--- src/rtl/organization_stage_mt_pkg.sv ---
// Shared types for the multi-thread organization stage: the thread program, read return and
// pipeline pass layouts, plus the per-slot parking record.
package organization_stage_mt_pkg;

  localparam int DATA_W  = 32;
  localparam int ADDR_W  = 16;
  localparam int INSTR_W = 32;
  localparam int TID_W   = 3;

  typedef logic [TID_W-1:0] thread_id_t;

  typedef struct packed {
    logic [7:0]         thread;
    logic [INSTR_W-1:0] instuctions;
  } thread_program_stuct_t;

  typedef struct packed {
    logic              valid;
    logic [DATA_W-1:0] data;
    logic [ADDR_W-1:0] read_address;
    thread_id_t        receive_id;
  } read_return_t;

  typedef struct packed {
    logic       active_thread;
    thread_id_t id;
  } system_t;

  typedef struct packed {
    system_t            system;
    logic [7:0]         thread;
    logic [INSTR_W-1:0] instuctions;
    logic [DATA_W-1:0]  data;
    logic [ADDR_W-1:0]  data_address;
  } pipeline_pass_structure;

  typedef enum logic [1:0] {
    SLOT_FREE,
    SLOT_WAIT,
    SLOT_DONE
  } org_slot_state_e;

  typedef struct packed {
    org_slot_state_e       state;
    thread_program_stuct_t prog;
    logic [DATA_W-1:0]     data;
    logic [ADDR_W-1:0]     read_address;
  } org_slot_t;

  function automatic pipeline_pass_structure build_pass(
    input thread_program_stuct_t prog,
    input logic [DATA_W-1:0]     data,
    input logic [ADDR_W-1:0]     addr,
    input thread_id_t            id
  );
    pipeline_pass_structure p;
    p.system.active_thread = 1'b1;
    p.system.id            = id;
    p.thread               = prog.thread;
    p.instuctions          = prog.instuctions;
    p.data                 = data;
    p.data_address         = addr;
    return p;
  endfunction

endpackage

--- src/rtl/organization_stage_mt_rr_arbiter.sv ---
// Round-robin arbiter: one-hot grant of the first request at or after the pointer; the
// pointer moves to the slot after the winner whenever a grant is taken.
module organization_stage_mt_rr_arbiter #(
  parameter int N = 8
) (
  input  logic         clk,
  input  logic         rst,
  input  logic [N-1:0] req,
  input  logic         advance,
  output logic [N-1:0] grant,
  output logic         grant_any
);

  localparam int PW = (N > 1) ? $clog2(N) : 1;

  logic [PW-1:0] ptr;
  logic [PW-1:0] gidx;
  int            j;

  always_comb begin
    grant     = '0;
    gidx      = ptr;
    grant_any = 1'b0;
    j         = 0;
    for (int i = 0; i < N; i++) begin
      j = int'(ptr) + i;
      if (j >= N) j = j - N;
      if (!grant_any && req[j]) begin
        grant_any = 1'b1;
        grant[j]  = 1'b1;
        gidx      = PW'(j);
      end
    end
  end

  always_ff @(posedge clk) begin
    if (!rst) begin
      ptr <= '0;
    end else if (advance && grant_any) begin
      ptr <= (gidx == PW'(N - 1)) ? '0 : gidx + PW'(1);
    end
  end

endmodule

--- src/rtl/organization_stage_mt.sv ---
// Multi-thread organization stage: parks issued thread programs per thread_id, merges read
// returns by receive_id, and streams completed slots to execution in round-robin order.
module organization_stage_mt
  import organization_stage_mt_pkg::*;
#(
  parameter int NUM_THREADS = 8,
  parameter int NUM_RET     = 2
) (
  input  logic                               clk,
  input  logic                               rst,
  input  logic                               issue_valid,
  output logic                               issue_ready,
  input  thread_program_stuct_t              issue_thread,
  input  thread_id_t                         issue_id,
  input  logic                               issue_need_data,
  input  read_return_t [NUM_RET-1:0]         ret,
  output logic                               out_valid,
  input  logic                               out_ready,
  output pipeline_pass_structure             out_ev,
  output logic                               err_orphan,
  output logic [$clog2(NUM_THREADS+1)-1:0]   pending_count
);

  localparam int CW = $clog2(NUM_THREADS + 1);

  org_slot_t slot     [NUM_THREADS];
  org_slot_t slot_nxt [NUM_THREADS];

  logic                   issue_fire;
  logic                   load;
  logic [NUM_THREADS-1:0] req;
  logic [NUM_THREADS-1:0] grant;
  logic                   grant_any;
  thread_id_t             gidx;
  logic [NUM_RET-1:0]     drop;
  logic                   hit;
  logic [DATA_W-1:0]      hit_data;
  logic [ADDR_W-1:0]      hit_addr;
  logic                   dup;
  logic                   elig;
  logic [CW-1:0]          cnt_nxt;

  assign issue_ready = (slot[issue_id].state == SLOT_FREE);
  assign issue_fire  = issue_valid && issue_ready;
  assign load        = !out_valid || out_ready;

  always_comb begin
    for (int i = 0; i < NUM_THREADS; i++) req[i] = (slot[i].state == SLOT_DONE);
  end

  organization_stage_mt_rr_arbiter #(.N(NUM_THREADS)) u_arb (
    .clk       (clk),
    .rst       (rst),
    .req       (req),
    .advance   (load),
    .grant     (grant),
    .grant_any (grant_any)
  );

  always_comb begin
    gidx = '0;
    for (int i = 0; i < NUM_THREADS; i++) begin
      if (grant[i]) gidx = thread_id_t'(i);
    end
  end

  // A return is kept only if its slot is waiting (or being issued with need_data this
  // cycle) and no lower channel already targets the same id.
  always_comb begin
    drop = '0;
    dup  = 1'b0;
    elig = 1'b0;
    for (int c = 0; c < NUM_RET; c++) begin
      dup = 1'b0;
      for (int k = 0; k < c; k++) begin
        if (ret[k].valid && (ret[k].receive_id == ret[c].receive_id)) dup = 1'b1;
      end
      elig = (slot[ret[c].receive_id].state == SLOT_WAIT) ||
             (issue_fire && issue_need_data && (issue_id == ret[c].receive_id));
      drop[c] = ret[c].valid && (dup || !elig);
    end
  end

  // Slot FSM next state
  always_comb begin
    hit      = 1'b0;
    hit_data = '0;
    hit_addr = '0;
    for (int i = 0; i < NUM_THREADS; i++) begin
      slot_nxt[i] = slot[i];
      hit      = 1'b0;
      hit_data = '0;
      hit_addr = '0;
      for (int c = 0; c < NUM_RET; c++) begin
        if (!hit && ret[c].valid && (ret[c].receive_id == thread_id_t'(i))) begin
          hit      = 1'b1;
          hit_data = ret[c].data;
          hit_addr = ret[c].read_address;
        end
      end
      case (slot[i].state)
        SLOT_FREE: begin
          if (issue_fire && (issue_id == thread_id_t'(i))) begin
            slot_nxt[i].prog = issue_thread;
            if (!issue_need_data) begin
              slot_nxt[i].state        = SLOT_DONE;
              slot_nxt[i].data         = '0;
              slot_nxt[i].read_address = '0;
            end else if (hit) begin
              slot_nxt[i].state        = SLOT_DONE;
              slot_nxt[i].data         = hit_data;
              slot_nxt[i].read_address = hit_addr;
            end else begin
              slot_nxt[i].state = SLOT_WAIT;
            end
          end
        end
        SLOT_WAIT: begin
          if (hit) begin
            slot_nxt[i].state        = SLOT_DONE;
            slot_nxt[i].data         = hit_data;
            slot_nxt[i].read_address = hit_addr;
          end
        end
        SLOT_DONE: begin
          if (load && grant[i]) slot_nxt[i].state = SLOT_FREE;
        end
        default: slot_nxt[i].state = SLOT_FREE;
      endcase
    end
  end

  always_comb begin
    cnt_nxt = '0;
    for (int i = 0; i < NUM_THREADS; i++) begin
      if (slot_nxt[i].state != SLOT_FREE) cnt_nxt = cnt_nxt + CW'(1);
    end
  end

  // Slot state register; payload fields carry no reset
  always_ff @(posedge clk) begin
    for (int i = 0; i < NUM_THREADS; i++) begin
      slot[i].prog         <= slot_nxt[i].prog;
      slot[i].data         <= slot_nxt[i].data;
      slot[i].read_address <= slot_nxt[i].read_address;
      slot[i].state        <= rst ? slot_nxt[i].state : SLOT_FREE;
    end
  end

  always_ff @(posedge clk) begin
    if (!rst) begin
      pending_count <= '0;
      err_orphan    <= 1'b0;
    end else begin
      pending_count <= cnt_nxt;
      err_orphan    <= |drop;
    end
  end

  // Output register stage
  always_ff @(posedge clk) begin
    if (!rst) begin
      out_valid <= 1'b0;
      out_ev    <= '0;
    end else if (load) begin
      out_valid <= grant_any;
      if (grant_any) begin
        out_ev <= build_pass(slot[gidx].prog, slot[gidx].data, slot[gidx].read_address, gidx);
      end
    end
  end

endmodule
--- config.mk ---
export PLATFORM = ihp-sg13g2
export DESIGN_NAME = organization_stage_mt
export DESIGN_NICKNAME = d
export VERILOG_FILES = /design/src/rtl/organization_stage_mt_pkg.sv /design/src/rtl/organization_stage_mt_rr_arbiter.sv /design/src/rtl/organization_stage_mt.sv
export SDC_FILE = /design/constraint.sdc
export NUM_CORES = 2
export LEC_CHECK = 0
export BUFFER_PORTS_ARGS = -buffer_cell sg13g2_buf_2
export CAP_MARGIN = 20
export CORE_MARGIN = 20
export CORE_UTILIZATION = 55
export CTS_CLUSTER_DIAMETER = 80
export DETAILED_ROUTE_END_ITERATION = 12
export PLACE_DENSITY = 0.76
export REMOVE_ABC_BUFFERS = 1
export SYNTH_ARGS = -nofsm -noshare
export SYNTH_HDL_FRONTEND = slang
export SYNTH_SLANG_ARGS = --single-unit
--- constraint.sdc ---
create_clock -name clk -period 3.35 [get_ports clk]
set_clock_uncertainty 0.2 [all_clocks]
set_input_delay 0.67 -clock clk [delete_from_list [all_inputs] [get_ports clk]]
set_output_delay 0.67 -clock clk [all_outputs]
set_load 0.005 [all_outputs]
==> impl_metrics.toml <==
[pwr]
sequentialPowerShare_pct = 48.4
p_comb_share_pct = 26.8
cellPowerDensity_nw_per_um2 = 379
max-vdd-ir-drop_uv = 6840
p_clk_share_pct = 24.9
total_power_uw = 34300
leakagePower_uw = 3.47
intPower_uw = 26700
switchingPower_uw = 7650
swShare_pct = 22.3

[finish]
nNetsFinal = 5197
multi_input_area_um2 = 31400
fin_util_pct = 66.5
drive_gt1_share_pct = 10.9
seqCellArea_um2 = 40200
syn2layout_area_growth_pct = 18.8
antennaDiodeCount = 0
fillers = 6221
fin_area_um2 = 90700

[timing]
relSlewSlack_pct = 75.1
drv_fanout = 1
slew_viol_final = 0
finalCritPeriodShare_pct = 95.8
setup_violations = 0
rsz0062_at_grt = "true"
worstMarginPinSlew_ps = 624
setup_ws_ps = 140
period_needed_ps = 3210
fmax_ghz = 0.312
hold_viol_final = 0

[logic_synthesis]
synth.area.mux_share_pct = 17.8
syn-cell-area_um2 = 76300
synth_seq_area_share_pct = 52.7
synth.distinct_cells = 41
synth.top_cell.area_share_pct = 52.7
synth_area_leaders = "dfrbpq_1 53%, mux4_1 9.8%, mux2_1 7.9%, o21ai_1 6.0%, a22oi_1 5.7%"
synth_xor_area_share_pct = 0.438
synth_simple_gate_area_share_pct = 8.04
synth_comb_area_leader = "multiplexers"
synth_compound_area_share_pct = 14.8
synth_cells = 3833
yosys.area.top_type = "dfrbpq_1"
synth.avg_cell_area_um2 = 19.9
ys_ff_latch = 821
yosys_warnings = 1
synthFlopType = "dfrbpq_1"

[routing]
metal2Wirelength_mm = 83.5
wl_metal4_mm = 10.8
wl_mm = 169
first_pass_iters = 5
dr_wl_metal3_mm = 74.1
drtIter0Drc = 2198
via_per_inst = 6.56
dr_total_vias = 33137
drc = 0
wl_per_cell_um = 33.4
ant_nets = 0

[floorplan]
taps = 0
start_util_pct = 55.9
die-area_um2 = 170000
die_w_um = 412
pin_count = 251
core_um2 = 136000
die_y_um = 412
num_rows = 97

[grt]
grt_max_degree = 17
first_global_vias = 33474
grt_pass1_wl_mm = 252
overflow = 0
antenna_found_initial = 0
grt_usage_pct = 12.5

[clocking]
hold_buffers = 0
cts.clk_slew.worst_paths_ps = 30
h-tree-depth = 4
clk_latency_ps = 380
cts_tree = "built"
numCtsBuffers = 121
clock-root-buffer = "buf_16"
cts_sinks = 821
clock_path_buffers = 3

[setup_path]
crit_path_start_kind = "register"
worst-path-buf-inv = 5
path_class = "register to register"
cp-end-kind = "register"
startpoint = "slot[4][89]"
cp_top_family = "simple AND/OR/NAND/NOR gates"
worstPathRequired_ps = 3400
cp_cell_sequence = "nor2b_1 > mux4_1 > mux2_2 > or4_1 > buf_1 > a21oi_1 > o21ai_1 > nand3_1 > nor2_1 > nand3_1 > buf_1 > buf_4 > buf_4 > buf_1 > mux4_1 > nor2b_1 > a21oi_1 > a21oi_1"
slowest_stage = "nor2b_1"
arrival_ps = 3260
crit_fanout = 8
r2r-start = "slot[4][89]"
regToRegSetupSlack_ps = 140
cpPeakStageDelay_ps = 350

[worst_hold_path]
min_from = "slot[1][0]"
hp-class = "register to register"

[place]
post-place-ws_ps = 185
dpl_cell_area_um2 = 84600
portBuffers = 250
hpwl_mm = 130
routabilityCongestion = 0.569

[run_status]
violations = "max-fanout violations"
outcome = "finished with violations"

[flow_run]
drv_cap = 0
repair_timing:
item | CTS | global route
hold endpoints to repair | 0 | 0
resized for setup | 0 | 25
setup buffers | 0 | 20
setup endpoints to repair | 0 | 76
flip-flops by register name, indices dropped and copies added (netlist names):
name	count
slot	720
err_orphan	1
out_ev	92
pending_count	4
out_valid	1
u_arb.ptr	3
Yosys cell counts, types with 4 or more instances:
master,count
inv_1,16
nand3_1,18
buf_4,38
a21oi_1,218
buf_2,46
or2_1,7
nand2_1,421
xor2_1,4
dfrbpq_1,821
a21o_1,11
and3_1,10
or4_1,6
xnor2_1,19
buf_1,433
a221oi_1,15
mux4_1,196
nor3_1,27
and2_1,14
mux2_1,334
a22oi_1,399
nand4_1,19
nor2_1,66
o21ai_1,503
nor2b_1,116
nor4_1,7
nand2b_1,24
buf_8,19
path summary, 6_finish.rpt:
kind,to,depth (start not counted)
setup reg to reg,out_ev[75],18
hold reg to reg,slot[1][0],2
setup / recovery,out_ev[75],18
hold / removal,slot[1][0],2
power by group through the flow:
stage | Combinational (uW) | Sequential (uW) | Clock, uW
global route | 9800 | 16700 | 8920
detailed placement | 9040 | 16700 | 0
finish | 9190 | 16600 | 8540
floorplan | 6670 | 16300 | 0
CTS | 9110 | 16600 | 8570
global placement | 8930 | 16600 | 0
logic make-up (layout without fill, tap and decap cells):
| logic type | after synthesis | in the layout |
|---|---|---|
| other | 1 | 821 |
| AOI/OAI and AO/OA | 1148 | 1148 |
| muxes | 533 | 533 |
| buffers and inverters | 556 | 958 |
| xor gates and xnor gates | 23 | 23 |
| and+or+nand+nor | 751 | 751 |
| DFF | 821 | 821 |
through the flow:
| step | hold WS [ps] | instances | TNS, ps |
|---|---|---|---|
| after floorplan | 62.2 | 4115 | -878310 |
| after global placement | 70.9 | 4902 | 0 |
| after detailed placement | 75.4 | 4902 | 0 |
| after CTS | 82.5 | 5035 | 0 |
| after global routing | 91.4 | 5055 | -310 |
| final | 82.6 | 5055 | 0 |
final cells by class:
cell class,count,area share (%)
Multi-Input combinational cell,2455,34.6
Clock inverter,3,0.0280
Inverter,18,0.116
Tie cell,821,6.57
Sequential cell,821,44.4
Clock buffer,130,6.48
Timing Repair Buffer,807,7.85
cells in the final DEF, fill, tap and decap left out, types with 15 or more instances in the layout:
cell type,netlist,routed
a21oi_1,218,217
nand2b_1,24,23
o21ai_1,503,503
nand4_1,19,19
mux2_1,334,332
a221oi_1,15,15
a22oi_1,399,399
nor2b_1,116,111
inv_1,16,16
buf_8,19,25
xnor2_1,19,19
nand2_1,421,421
mux4_1,196,196
nor2_1,66,64
nand3_1,18,18
dfrbpq_1,821,820
tiehi,1,821
nor3_1,27,27
buf_1,433,419
buf_4,38,39
buf_2,46,325
buf_16,2,129
worst register-to-register path: cells and delay by family, from the launching register on:
family          cells  stage delay (ps)
mux                 3              670
simple gates        6             1060
buf+inv             5              620
flops               1              220
compound gates      4              360
metal layers:
layer   global-route usage [%]  part of all wire [%]  vias up
Metal1                       -                     -    16367
Metal2                    30.0                    50    15382
Metal3                    20.0                    44     1352
Metal4                   0.880                   6.4       36
Metal5                  0.0476                  0.21        -
Power figures use the tool's default switching activity.
